## config.mk

```make
export PLATFORM = ihp-sg13g2
export DESIGN_NAME = spi_cmd_sequencer
export DESIGN_NICKNAME = d
export VERILOG_FILES = /design/src/rtl/spi_cfg_pkg.sv /design/src/rtl/frame_idle_timer.sv /design/src/rtl/spi_cmd_sequencer.sv
export SDC_FILE = /design/constraint.sdc
export NUM_CORES = 1
export LEC_CHECK = 0
export BUFFER_PORTS_ARGS = -buffer_cell sg13g2_buf_2
export CAP_MARGIN = 5
export CORE_UTILIZATION = 50
export DETAILED_ROUTE_END_ITERATION = 8
export PLACE_DENSITY = 0.75
export REMOVE_ABC_BUFFERS = 1
export SYNTH_ARGS = -nofsm -noshare
export SYNTH_HDL_FRONTEND = slang
export SYNTH_SLANG_ARGS = --single-unit
export TNS_END_PERCENT = 30
```

## constraint.sdc

```tcl
create_clock -name iclk -period 1.2 [get_ports iclk]
set_clock_uncertainty 0.2 [all_clocks]
set_input_delay 0.06 -clock iclk [delete_from_list [all_inputs] [get_ports iclk]]
set_output_delay 0.06 -clock iclk [all_outputs]
set_load 0.02 [all_outputs]
```

## src/rtl/spi_cfg_pkg.sv

```systemverilog
// Shared definitions for SPI-attached configuration slaves.
// Contents: frame sequencer state type, command byte layout, default idle timeout.
package spi_cfg_pkg;

    localparam int unsigned BYTE_W          = 8;
    localparam int unsigned CMD_RD_BIT      = 7;
    localparam int unsigned TIMEOUT_DEFAULT = 16;

    typedef enum logic [2:0] {
        IDLE   = 3'd0,
        WR     = 3'd1,
        RD_REQ = 3'd2,
        RD_CAP = 3'd3,
        RD     = 3'd4
    } state_e;

endpackage

```

## src/rtl/frame_idle_timer.sv

```systemverilog
// Counts consecutive idle clocks of an open frame and flags expiry.
// Ports:
//   clk_i     clock
//   rst_i     synchronous active-high reset
//   clear_i   restart the idle count (activity seen or no frame open)
//   expire_o  high while the count sits at TIMEOUT-1
module frame_idle_timer #(
    parameter int unsigned TIMEOUT = 16
) (
    input  logic clk_i,
    input  logic rst_i,
    input  logic clear_i,
    output logic expire_o
);

    localparam int unsigned      CNT_W = 8;
    localparam logic [CNT_W-1:0] LAST  = CNT_W'(TIMEOUT - 1);

    logic [CNT_W-1:0] idle_cnt_q, idle_cnt_d;

    // Saturate at the terminal count so an expiry deferred by the owner stays visible.
    always_comb begin
        idle_cnt_d = idle_cnt_q;
        if (clear_i) begin
            idle_cnt_d = '0;
        end else if (idle_cnt_q != LAST) begin
            idle_cnt_d = idle_cnt_q + CNT_W'(1);
        end
    end

    always_ff @(posedge clk_i) begin
        if (rst_i) begin
            idle_cnt_q <= '0;
            expire_o   <= 1'b0;
        end else begin
            idle_cnt_q <= idle_cnt_d;
            expire_o   <= (idle_cnt_d == LAST);
        end
    end

endmodule

```

## src/rtl/spi_cmd_sequencer.sv

```systemverilog
// Decodes SPI frames (command byte + data/dummy bytes) into register
// write/read strobes with auto-incrementing address, and returns read data
// to the serializer. A frame closes after TIMEOUT idle clocks.
// Ports:
//   iclk, rst                  clock, synchronous active-high reset
//   byte_valid, byte_in        completed byte from the deserializer
//   reg_addr, reg_wdata        register bank address / write data
//   reg_wr_en, reg_rd_en       single-cycle register strobes
//   reg_rdata                  read data, valid one cycle after reg_rd_en
//   tx_byte, tx_valid          byte for the serializer and its load pulse
//   busy                       frame open
//   frame_err                  overrun or empty write frame
module spi_cmd_sequencer
    import spi_cfg_pkg::*;
#(
    parameter int unsigned ADDR_W  = 7,
    parameter int unsigned TIMEOUT = TIMEOUT_DEFAULT
) (
    input  logic              iclk,
    input  logic              rst,
    input  logic              byte_valid,
    input  logic [BYTE_W-1:0] byte_in,
    output logic [ADDR_W-1:0] reg_addr,
    output logic [BYTE_W-1:0] reg_wdata,
    output logic              reg_wr_en,
    output logic              reg_rd_en,
    input  logic [BYTE_W-1:0] reg_rdata,
    output logic [BYTE_W-1:0] tx_byte,
    output logic              tx_valid,
    output logic              busy,
    output logic              frame_err
);

    state_e              state_q, state_d;
    logic [ADDR_W-1:0]   ptr_q, ptr_d;
    logic                has_data_q, has_data_d;
    logic                expire;

    logic [ADDR_W-1:0]   reg_addr_d;
    logic [BYTE_W-1:0]   reg_wdata_d, tx_byte_d;
    logic                reg_wr_en_d, reg_rd_en_d, tx_valid_d, busy_d, frame_err_d;

    frame_idle_timer #(
        .TIMEOUT (TIMEOUT)
    ) u_idle_timer (
        .clk_i    (iclk),
        .rst_i    (rst),
        .clear_i  (byte_valid || (state_q == IDLE)),
        .expire_o (expire)
    );

    // State register.
    always_ff @(posedge iclk) begin
        if (rst) begin
            state_q    <= IDLE;
            ptr_q      <= '0;
            has_data_q <= 1'b0;
        end else begin
            state_q    <= state_d;
            ptr_q      <= ptr_d;
            has_data_q <= has_data_d;
        end
    end

    // Next state. An arriving byte always beats a coinciding timeout; the
    // read request/capture states ignore expiry until RD is reached.
    always_comb begin
        state_d = state_q;
        unique case (state_q)
            IDLE:    if (byte_valid) state_d = byte_in[CMD_RD_BIT] ? RD_REQ : WR;
            WR:      if (!byte_valid && expire) state_d = IDLE;
            RD_REQ:  state_d = RD_CAP;
            RD_CAP:  state_d = RD;
            RD: begin
                if (byte_valid)  state_d = RD_REQ;
                else if (expire) state_d = IDLE;
            end
            default: state_d = IDLE;
        endcase
    end

    // Output and datapath next values.
    always_comb begin
        ptr_d       = ptr_q;
        has_data_d  = has_data_q;
        reg_addr_d  = reg_addr;
        reg_wdata_d = reg_wdata;
        tx_byte_d   = tx_byte;
        reg_wr_en_d = 1'b0;
        reg_rd_en_d = 1'b0;
        tx_valid_d  = 1'b0;
        frame_err_d = 1'b0;
        busy_d      = (state_d != IDLE);

        unique case (state_q)
            IDLE: begin
                if (byte_valid) begin
                    ptr_d      = byte_in[ADDR_W-1:0];
                    has_data_d = 1'b0;
                end
            end
            WR: begin
                if (byte_valid) begin
                    reg_wr_en_d = 1'b1;
                    reg_addr_d  = ptr_q;
                    reg_wdata_d = byte_in;
                    ptr_d       = ptr_q + ADDR_W'(1);
                    has_data_d  = 1'b1;
                end else if (expire && !has_data_q) begin
                    frame_err_d = 1'b1;
                end
            end
            RD_REQ: begin
                if (byte_valid) frame_err_d = 1'b1;
            end
            RD_CAP: begin
                if (byte_valid) frame_err_d = 1'b1;
                tx_byte_d  = reg_rdata;
                tx_valid_d = 1'b1;
                ptr_d      = ptr_q + ADDR_W'(1);
            end
            default: ;
        endcase

        // The read strobe is registered, so it is raised on entry to RD_REQ.
        if (state_d == RD_REQ) begin
            reg_rd_en_d = 1'b1;
            reg_addr_d  = ptr_d;
        end
    end

    // Output registers.
    always_ff @(posedge iclk) begin
        if (rst) begin
            reg_addr  <= '0;
            reg_wdata <= '0;
            reg_wr_en <= 1'b0;
            reg_rd_en <= 1'b0;
            tx_byte   <= '0;
            tx_valid  <= 1'b0;
            busy      <= 1'b0;
            frame_err <= 1'b0;
        end else begin
            reg_addr  <= reg_addr_d;
            reg_wdata <= reg_wdata_d;
            reg_wr_en <= reg_wr_en_d;
            reg_rd_en <= reg_rd_en_d;
            tx_byte   <= tx_byte_d;
            tx_valid  <= tx_valid_d;
            busy      <= busy_d;
            frame_err <= frame_err_d;
        end
    end

endmodule
```

# After elaboration in Yosys (flattened, before gate mapping)
# Cells that the tools add are included.
[totals]
register_bits = 48
latch_bits = 0
ram_bits = 0
mem_bits_ro = 0
inputBits = 19
output_inout_bits = 28
wordCells = 63
mem_count = 0
[op_classes]
n_addsub = 2
multipliers = 0
div = 0
order_cmp = 0
n_eq_ne = 9
shifts = 0
mux = 23
n_bitwise = 1
reduce_logical = 15
[ops]
columns = ["op", "n"]
rows = [
  ["7-bit two-way mux", 5],
  ["7-bit one-hot mux with 3 select lines", 1],
  ["8-bit two-way mux", 2],
  ["3-bit one-hot mux with 5 select lines", 1],
  ["3-bit two-way mux", 4],
  ["3-bit by 2-bit == test with 1-bit output, second input constant", 3],
  ["8-bit by 1-bit adder with 8-bit output, second input constant", 1],
  ["8-bit by 4-bit == test with 1-bit output, second input constant", 1],
  ["8-bit by 4-bit inequality test with 1-bit output, second input constant", 1],
  ["7-bit by 1-bit adder with 7-bit output, second input constant", 1],
  ["1-bit two-way mux", 7],
  ["2-bit nonzero test", 3],
  ["2-bit inequality test, second input constant", 2],
  ["1-bit one-hot mux with 2 select lines", 2],
  ["2-bit AND reduction", 2],
  ["2-bit OR reduction", 2],
  ["3-bit by 1-bit == test with 1-bit output, second input constant", 1],
  ["3-bit == test, second input constant", 1],
  ["3-bit zero test", 1],
  ["3-bit AND reduction", 1],
  ["3-bit nonzero test", 1],
  ["1-bit logical AND", 2],
  ["1-bit zero test", 2],
  ["2-bit two-way mux", 1],
  ["other kinds (2)", 2],
]

# Depth between registers and ports, before layout
# Gate-level depths: netlist (run 1).
[logic_depth]
word_depth = 7
mapped_depth = 7
depth_no_buf = 4

# Cells and area by module
# From an unflattened synthesis (run 1), not the netlist that was laid out.
[unflattened]
cells_unflattened = 261
area_unflattened_um2 = 4517.5
[modules_own_cells]
columns = ["module", "n_inst", "cells_per_inst", "area_per_inst_um2", "seq_area_each_um2"]
rows = [
  ["spi_cmd_sequencer", 1, 209, 3637.6, 1910.6],
  ["frame_idle_timer", 1, 52, 879.9, 440.9],
]

# Least setup slack after synthesis (run 1)
# Ideal clock, no wire load.
[synth_timing]
path_kind = "register to register"
start = "reg state_q[1]"
end = "reg reg_addr[0]"
setup_time_ns = 0.138
arrival_time_ns = 0.853
required_time_ns = 0.862
setup_slack_ns = 0.008
stages_incl_launch_ff = 7
n_path_buf = 2
period_less_slack_ns = 1.192
cell_sequence = "dfrbpq_1 nand2b_1 buf_4 a21o_1 buf_4 a221oi_1 a221oi_1"
[synth_between]
elab_chain_cells = 6
elab_cells_between_ends = 16
classes_between = "eq/ne (5); mux (7); reduce/logical (4)"
[synth_rtl]
columns = ["item", "line_no", "rtl"]
rows = [
  ["start, declared", "spi_cmd_sequencer.sv:34", "state_e state_q, state_d;"],
  ["start signal, assigned", "spi_cmd_sequencer.sv:59", "state_q <= state_d;"],
  ["3-bit two-way mux", "spi_cmd_sequencer.sv:76", "else if (expire) state_d = IDLE;"],
  ["3-bit two-way mux", "spi_cmd_sequencer.sv:75", "if (byte_valid) state_d = RD_REQ;"],
  ["3-bit one-hot mux with 5 select lines", "spi_cmd_sequencer.sv:69", "unique case (state_q)"],
  ["3-bit by 2-bit == test with 1-bit output", "spi_cmd_sequencer.sv:126", "if (state_d == RD_REQ) begin"],
  ["2-bit nonzero test (no source line)", "n/a", ""],
  ["2-bit AND reduction (no source line)", "n/a", ""],
  ["end signal, assigned", "spi_cmd_sequencer.sv:144", "reg_addr <= reg_addr_d;"],
  ["end, declared", "spi_cmd_sequencer.sv:23", "output logic [ADDR_W-1:0] reg_addr,"],
]
# Parallel ways exist; a longest one is shown, timed or not.
# A chain may end at the register's enable or synchronous reset.

# Worst setup path after layout (run 1)
[layout_timing]
start = "reg state_q[1]"
end = "reg reg_addr[5]"
# Same word-level chain as after synthesis.

==> flow_summary.yaml, run 1 <==
status:
  status: "finished, final reports clean"
power:
  power.net_switching_mw: 0.587
  p_per_area_nw_per_um2: 560
  clkPwrFrac: 0.180
  p_int_mw: 2.73
  p_leak_nw: 191
  seq_power_share: 0.690
  irDropWorstVdd_uv: 3530
  switching_share: 0.177
  p_comb_frac: 0.130
timing:
  slew_violations: 0
  post-route-min-period_ns: 1.19
  setup_slack_ns: 0.00812
  fanout_violations: 0
  finalSetupViolations: 0
  finalHoldViolations: 0
  rsz0062_at_grt: "true"
  fin_crit_sh: 0.993
  max_freq_mhz: 839
  worstMarginPinSlew_ns: 0.179
  slew_headroom: 0.928
clock_tree:
  cts_made_buffers: 9
  h-tree-depth: 3
  cts_root_buf: "buf_4"
  clkLatencyLatePin_ns: 0.22
  cts_tree: "built"
  cts.clk_slew.worst_paths_ns: 0.04
  clockBufferDepth: 2
  clock-sinks: 48
floorplanning:
  initial_utilization: 0.518
  core_sq_um: 8450
  num_rows: 24
  die_w_um: 129
  io_pins: 47
  num_tap_cells: 0
  die_area_sq_um: 16500
  die_height_um: 129
worst_setup_path:
  r2r_setup_slack_ns: 0.008
  timing.rr.start: "state_q[1]"
  r2r_end: "reg_addr[5]"
  crit_start: "state_q[1]"
  worstPathArrival_ns: 1.09
  crit_required_ns: 1.09
  crit_path_end_kind: "flip-flop"
  cp-start-kind: "flip-flop"
  critPathKind: "reg2reg"
  crit_fanout: 8
  r2r_cells: 6
yosys:
  avgSynthCellArea_sq_um: 16.6
  synth_seq_cells: 48
  ys_warn_count: 1
  yosysTopAreaCell: "dfrbpq_1"
  yosysTopAreaCellShare: 0.538
  syn_inst: 263
  ys.flop_type: "dfrbpq_1"
  synth.area.top_cells: "dfrbpq_1, a21oi_1, nand2_1"
  synth-seq-area-share: 0.538
  synth_cell_type_count: 32
  syn_area_sq_um: 4370
detailed_routing:
  vias_per_cell: 5.33
  drtAntennaViolNets: 0
  wl_metal4_um: 264
  metal2Wirelength_um: 4590
  drtPass1Iterations: 4
  drc: 0
  metal3_length_um: 3500
  drtIter0Drc: 123
  drt-wirelength-per-cell_um: 19.8
  drt_wl_total_um: 8380
  vias: 2262
grt:
  grt_start_max_net_pins: 9
  grt_use_total: 0.0715
  grt_overflow: 0
  grt_antenna_before_repair: 0
  grt_pass1_vias: 2266
  grt_pass1_wl_um: 13300
min_path:
  min_to: "frame_err"
  min_from: "byte_valid"
  holdPathStages: 5
  hold_path.class: "in2reg"
place:
  dp_hpwl_um: 6160
  dp_slack_ns: -0.00591
  port_buffers: 46
  gp_routability_congestion: 0.503
run:
  maxCapViolCount: 0
finish:
  drive_above_1_share: 0.222
  synthToLayoutAreaGrowth_pct: 35.5
  antenna_cells: 0
  layout_commonest_cell: "buf_2"
  fin_nets: 445
  utilization: 0.701
  final_cell_mix: "buf_2, tiehi, dfrbpq_1"
area by class of cell:
cell class / instances / area [sq um]
clock buffer: 9 / 131
fill: 406 / 2520
inverter: 11 / 61.7
multi-input combinational: 189 / 1810
sequential: 48 / 2360
tie: 48 / 348
timing repair buffer: 119 / 1210
power by group through the flow:
stage | combinational, mW | clock (mW) | sequential [mW]
4_1_cts | 0.402 | 0.627 | 2.29
3_5_place_dp | 0.362 | 0 | 2.32
6_report | 0.431 | 0.597 | 2.29
3_3_place_gp | 0.357 | 0 | 2.32
5_1_grt | 0.475 | 0.684 | 2.29
2_1_floorplan | 0.160 | 0 | 2.35
repair_timing:
item	CTS	global route
hold endpoints to repair	37	0
hold buffers	18	0
resized for setup	2	19
pin swaps	0	7
setup buffers	2	7
setup endpoints to repair	19	29
cells in the mapped netlist (3+ instances only):
cell type	count
o21ai_1	19
buf_4	4
buf_1	5
or2_1	3
and2_1	8
nand2_1	42
inv_1	11
nor3_1	4
a221oi_1	12
a22oi_1	7
or2_2	3
buf_2	3
dfrbpq_1	48
a21oi_1	39
nor2_1	20
xnor2_1	7
nand3_1	6
registers in the layout, summed over array words and instances (netlist names):
name / flops
busy: 1
reg_addr: 7
state_q: 3
frame_err: 1
tx_byte: 8
u_idle_timer.idle_cnt_q: 8
has_data_q: 1
reg_wdata: 8
reg_rd_en: 1
u_idle_timer.expire_o: 1
tx_valid: 1
ptr_q: 7
reg_wr_en: 1
routing by layer:
layer   share of wire  vias up  global-route usage
Metal5         0.0031        -                   0
Metal3           0.42       46               0.108
Metal2           0.55      985               0.186
Metal1              -     1228                   -
Metal4          0.031        3             0.00144
cell families after synthesis:
kind of cell    after synthesis  synth area share
simple gates                101             0.195
buf+inv                      25            0.0523
xor+xnor                      9            0.0299
compound gates               79             0.183
other cells                   1           0.00166
flops                        48             0.538
worst max path at each step:
stage / end / slack (ns) / cells after the start
detailed placement: reg_addr[0] / -0.006 / 5
finish: reg_addr[5] / 0.008 / 6
global route: reg_addr[5] / -0.05 / 5
CTS: reg_addr[0] / 0.002 / 5
floorplan: reg_addr[0] / -0.06 / 4
global placement: reg_addr[6] / -0.02 / 5
per-stage QoR:
| stage | hold WS (ns) | instances | power [mW] | instance area, sq um | TNS, ns |
|---|---|---|---|---|---|
| floorplan | -0.0873 | 296 | 2.51 | 4550 | -0.239 |
| global placement | 0.0301 | 388 | 2.67 | 5340 | -0.0214 |
| detailed placement | 0.0325 | 388 | 2.68 | 5340 | -0.0101 |
| CTS | 0.0180 | 417 | 3.32 | 5790 | 0 |
| global route | 0.00773 | 424 | 3.45 | 5930 | -0.545 |
| finish | 0.0150 | 424 | 3.32 | 5930 | 0 |
worst max-delay path: stages (launching register included):
cell	delay [ns]
dfrbpq_2	0.21
nand2b_2	0.13
buf_8	0.09
or2_2	0.14
buf_4	0.10
o21ai_1	0.10
a221oi_1	0.09
No activity file was read; power rests on OpenSTA's default activity.
==> run 2: changes to the inputs <==
Settings changed: PLACE_DENSITY 0.75 to 0.74, RECOVER_POWER set to 100.
==> run 2 against run 1 <==
The run now ends with setup timing unresolved. Critical path depth shrank 1. Register-to-register slack lost 0.03 ns. Die area is the same. Sequential power is essentially flat. Wire length grew 6.5%. Non-clock buffer count grew 8. Combinational power grew 5.1%. Sequential share of layout area shrank 0.34 points. Critical path type unchanged. Largest power group unchanged. Highest routed layer is now Metal4.
==> flow_summary.yaml, run 2 (synthesis results as in run 1) <==
status:
  status: "complete, but fails checks"
  violations: "setup timing"
place:
  dp_slack_ns: -0.0230
  placed_area_sq_um: 5410
  dp_hpwl_um: 6440
  port_buffers: 46
  dp.cells: 392
  gp_routability_congestion: 0.508
grt:
  grt_use_total: 0.0749
  grt_antenna_before_repair: 0
  grt_pass1_wl_um: 13800
  grt_pass1_vias: 2295
  grt_start_max_net_pins: 9
  grt_overflow: 0
floorplanning:
  die_area_sq_um: 16500
  num_tap_cells: 0
  num_rows: 24
  initial_utilization: 0.518
  die_height_um: 129
  core_sq_um: 8450
  io_pins: 47
  die_w_um: 129
detailed_routing:
  drtAntennaViolNets: 0
  drt_wl_total_um: 8930
  drt-wirelength-per-cell_um: 20.7
  drtIter0Drc: 121
  metal3_length_um: 3590
  metal2Wirelength_um: 4950
  vias: 2359
  vias_per_cell: 5.46
  top_layer: "Metal4"
  drc: 0
  drtPass1Iterations: 4
  wl_metal4_um: 385
clock_tree:
  cts_root_buf: "buf_4"
  cts_made_buffers: 9
  cts.clk_slew.worst_paths_ns: 0.05
  clockBufferDepth: 2
  clkLatencyLatePin_ns: 0.23
  h-tree-depth: 3
  cts_tree: "built"
  clock-sinks: 48
timing:
  finalSetupViolations: 1
  fanout_violations: 0
  fin_crit_sh: 1.02
  max_freq_mhz: 816
  post-route-min-period_ns: 1.23
  slew_violations: 0
  finalSetupTns_ns: -0.0261
  rsz0062_at_grt: "true"
  slew_headroom: 0.908
  worstMarginPinSlew_ns: 0.230
  setup_slack_ns: -0.0261
  finalHoldViolations: 0
  whs_ns: 0.0184
worst_setup_path:
  cp-start-kind: "flip-flop"
  critPathKind: "reg2reg"
  crit_required_ns: 1.09
  crit_fanout: 6
  crit_path_end_kind: "flip-flop"
  worstPathArrival_ns: 1.11
finish:
  stdcell_count: 432
  final_cell_area_sq_um: 5970
  drive_above_1_share: 0.150
  antenna_cells: 0
  utilization: 0.707
  reg_top3: "reg_wdata: 8 flops, tx_byte: 8 flops, u_idle_timer.idle_cnt_q: 8 flops"
  layout_commonest_cell: "buf_1"
  fin_nets: 453
  synthToLayoutAreaGrowth_pct: 36.5
  final_cell_mix: "buf_1, tiehi, dfrbpq_1"
min_path:
  hold_path.class: "in2reg"
power:
  p_leak_nw: 186
  total_power_mw: 3.34
  p_per_area_nw_per_um2: 560
  irDropWorstVdd_uv: 3860
run:
  maxCapViolCount: 0
==> run 2: area by class of cell <==
type                       instances  area (sq um)
clock buffer                       9           131
fill                             422          2470
inverter                          11          61.7
multi-input combinational        189          1840
sequential                        48          2360
tie                               48           348
timing repair buffer             127          1230
==> run 2: what timing repair did <==
action                     4_1_cts  5_1_grt
pin swaps                        7       11
setup buffers                    3       11
hold buffers                    17        0
setup endpoints to repair       10       30
gates resized for setup          6       17
hold endpoints to repair        36        0
==> run 2: where the power goes <==
part           internal, mW  total, mW  switching, mW
combinational         0.204      0.453          0.249
sequential             2.26       2.29         0.0304
clock                 0.275      0.598          0.322
==> run 2: worst max-delay path, cell delays in order (launching register included) <==
cell,delay (ns)
dfrbpq_2,0.20
nand2b_2,0.16
buf_1,0.12
nor3_2,0.12
o21ai_1,0.10
a221oi_1,0.18
==> run 2: final timing paths <==
| kind | start | to | slack, ns | cells after the start |
|---|---|---|---|---|
| hold reg to reg | tx_byte[6] | tx_byte[6] | 0.10 | 2 |
| setup / recovery | state_q[2] | reg_addr[1] | -0.03 | 5 |
| hold / removal | byte_valid | state_q[2] | 0.02 | 5 |
| setup reg to reg | state_q[2] | reg_addr[1] | -0.03 | 5 |
==> run 2: per-layer routing <==
layer,vias to the layer above,track usage
Metal1,1248,-
Metal2,1055,0.197
Metal3,56,0.113
Metal4,0,0
Metal5,-,0
==> run 3: changes to the inputs <==
Settings changed: HOLD_SLACK_MARGIN set to 0.06, SKIP_CTS_REPAIR_TIMING set to 1.
==> run 3 against run 2 <==
The flow still finishes with violations (setup timing). Hold slack better by 0.026 ns. Critical path depth grew 2. Register-to-register slack hardly changed. Setup slack lost 0.013 ns. Maximum frequency fell by 1.1%. Via count decreased by 0.76%. Sequential share of layout area about the same. Cell area decreased by 0.12%. Non-clock buffer count shrank 4. First-iteration DRC count grew 8.3%. Power is essentially flat. Clock power about the same. Critical path type unchanged. Critical endpoint is now reg_addr[6].
==> flow_summary.yaml, run 3 (synthesis results as in run 1) <==
clock_tree:
  clkLatencyLatePin_ns: 0.23
  cts.clk_slew.worst_paths_ns: 0.05
  cts_tree: "built"
  clockBufferDepth: 2
  clock-sinks: 48
  cts_made_buffers: 9
  cts_root_buf: "buf_4"
  h-tree-depth: 3
power:
  p_leak_nw: 187
  power.net_switching_mw: 0.602
  clkPwrFrac: 0.180
  p_int_mw: 2.74
  irDropWorstVdd_uv: 4210
  p_per_area_nw_per_um2: 560
  total_power_mw: 3.34
  seq_power_share: 0.686
  p_comb_frac: 0.134
  switching_share: 0.180
detailed_routing:
  drc: 0
  vias_per_cell: 5.47
  drtAntennaViolNets: 0
  drtPass1Iterations: 4
  drt-wirelength-per-cell_um: 20.4
  drtIter0Drc: 131
  drt_wl_total_um: 8740
  vias: 2341
floorplanning:
  die_area_sq_um: 16500
  die_w_um: 129
  num_tap_cells: 0
  die_height_um: 129
  core_sq_um: 8450
  num_rows: 24
  io_pins: 47
  initial_utilization: 0.518
grt:
  grt_pass1_vias: 2207
  grt_antenna_before_repair: 0
  grt_start_max_net_pins: 9
  grt_pass1_wl_um: 13000
  grt_overflow: 0
  grt_use_total: 0.0706
run:
  maxCapViolCount: 0
finish:
  drive_above_1_share: 0.161
  final_cell_mix: "buf_1, tiehi, dfrbpq_1"
  final_cell_area_sq_um: 5970
  fin_nets: 449
  layout_commonest_cell: "buf_1"
  antenna_cells: 0
  reg_top3: "reg_wdata: 8 flops, tx_byte: 8 flops, u_idle_timer.idle_cnt_q: 8 flops"
  synthToLayoutAreaGrowth_pct: 36.4
timing:
  max_freq_mhz: 807
  finalSetupViolations: 13
  slew_violations: 0
  worstMarginPinSlew_ns: 0.208
  finalSetupTns_ns: -0.241
  slew_headroom: 0.917
  fanout_violations: 0
  rsz0062_at_grt: "true"
  fin_crit_sh: 1.03
  setup_slack_ns: -0.0392
  finalHoldViolations: 0
  post-route-min-period_ns: 1.24
worst_setup_path:
  worstPathArrival_ns: 1.13
  crit_path_end_kind: "flip-flop"
  crit_fanout: 6
  crit_start: "state_q[2]"
  timing.rr.start: "state_q[2]"
  r2r_cells: 7
  crit_required_ns: 1.09
  critPathKind: "reg2reg"
  cp-start-kind: "flip-flop"
place:
  dp_hpwl_um: 6440
  gp_routability_congestion: 0.508
  placed_area_sq_um: 5410
  port_buffers: 46
min_path:
  min_from: "byte_in[7]"
  holdPathStages: 4
  hold_path.class: "in2reg"
status:
  violations: "setup timing"
  status: "complete, but fails checks"
==> run 3: power groups by stage <==
| stage | clock network (mW) | logic (mW) | registers, mW |
|---|---|---|---|
| after floorplan | 0 | 0.160 | 2.35 |
| after global placement | 0 | 0.370 | 2.32 |
| after detailed placement | 0 | 0.378 | 2.32 |
| after CTS | 0.629 | 0.379 | 2.29 |
| after global routing | 0.691 | 0.493 | 2.30 |
| final | 0.600 | 0.448 | 2.29 |
==> run 3: stage by stage <==
step	setup slack, ns	hold slack, ns	instances	util
2_1_floorplan	-0.0626	-0.0873	296	-
3_3_place_gp	-0.0104	0.0313	392	0.640
3_5_place_dp	-0.0230	0.0368	392	0.640
4_1_cts	-0.0450	-0.216	401	0.655
5_1_grt	-0.104	0.0507	428	0.706
6_report	-0.0392	0.0445	428	0.706
==> run 3: path summary, 6_finish.rpt <==
kind                 endpoint  slack, ns
setup / recovery  reg_addr[6]      -0.04
hold / removal    reg_addr[0]       0.04
hold reg to reg    tx_byte[6]       0.10
setup reg to reg  reg_addr[6]      -0.04
==> run 3: critical path: stages (launching register included) <==
cell and delay, ns:
dfrbpq_2 0.20, nand2b_2 0.15, buf_1 0.10, buf_2 0.09
buf_1 0.07, o21ai_1 0.10, o21ai_1 0.07, a221oi_1 0.12
==> run 3: area by class of cell <==
type,count,area (sq um)
Inverter,11,65.3
Multi-Input combinational cell,189,1850
Fill cell,425,2480
Clock buffer,9,131
Tie cell,48,348
Timing Repair Buffer,123,1220
Sequential cell,48,2360
==> run 3: routing by layer <==
metal   GRT usage  vias up  wire [um]
Metal5          0        -          0
Metal4          0        0        302
Metal3      0.110       67       3600
Metal2      0.181     1035       4840
Metal1          -     1239          -
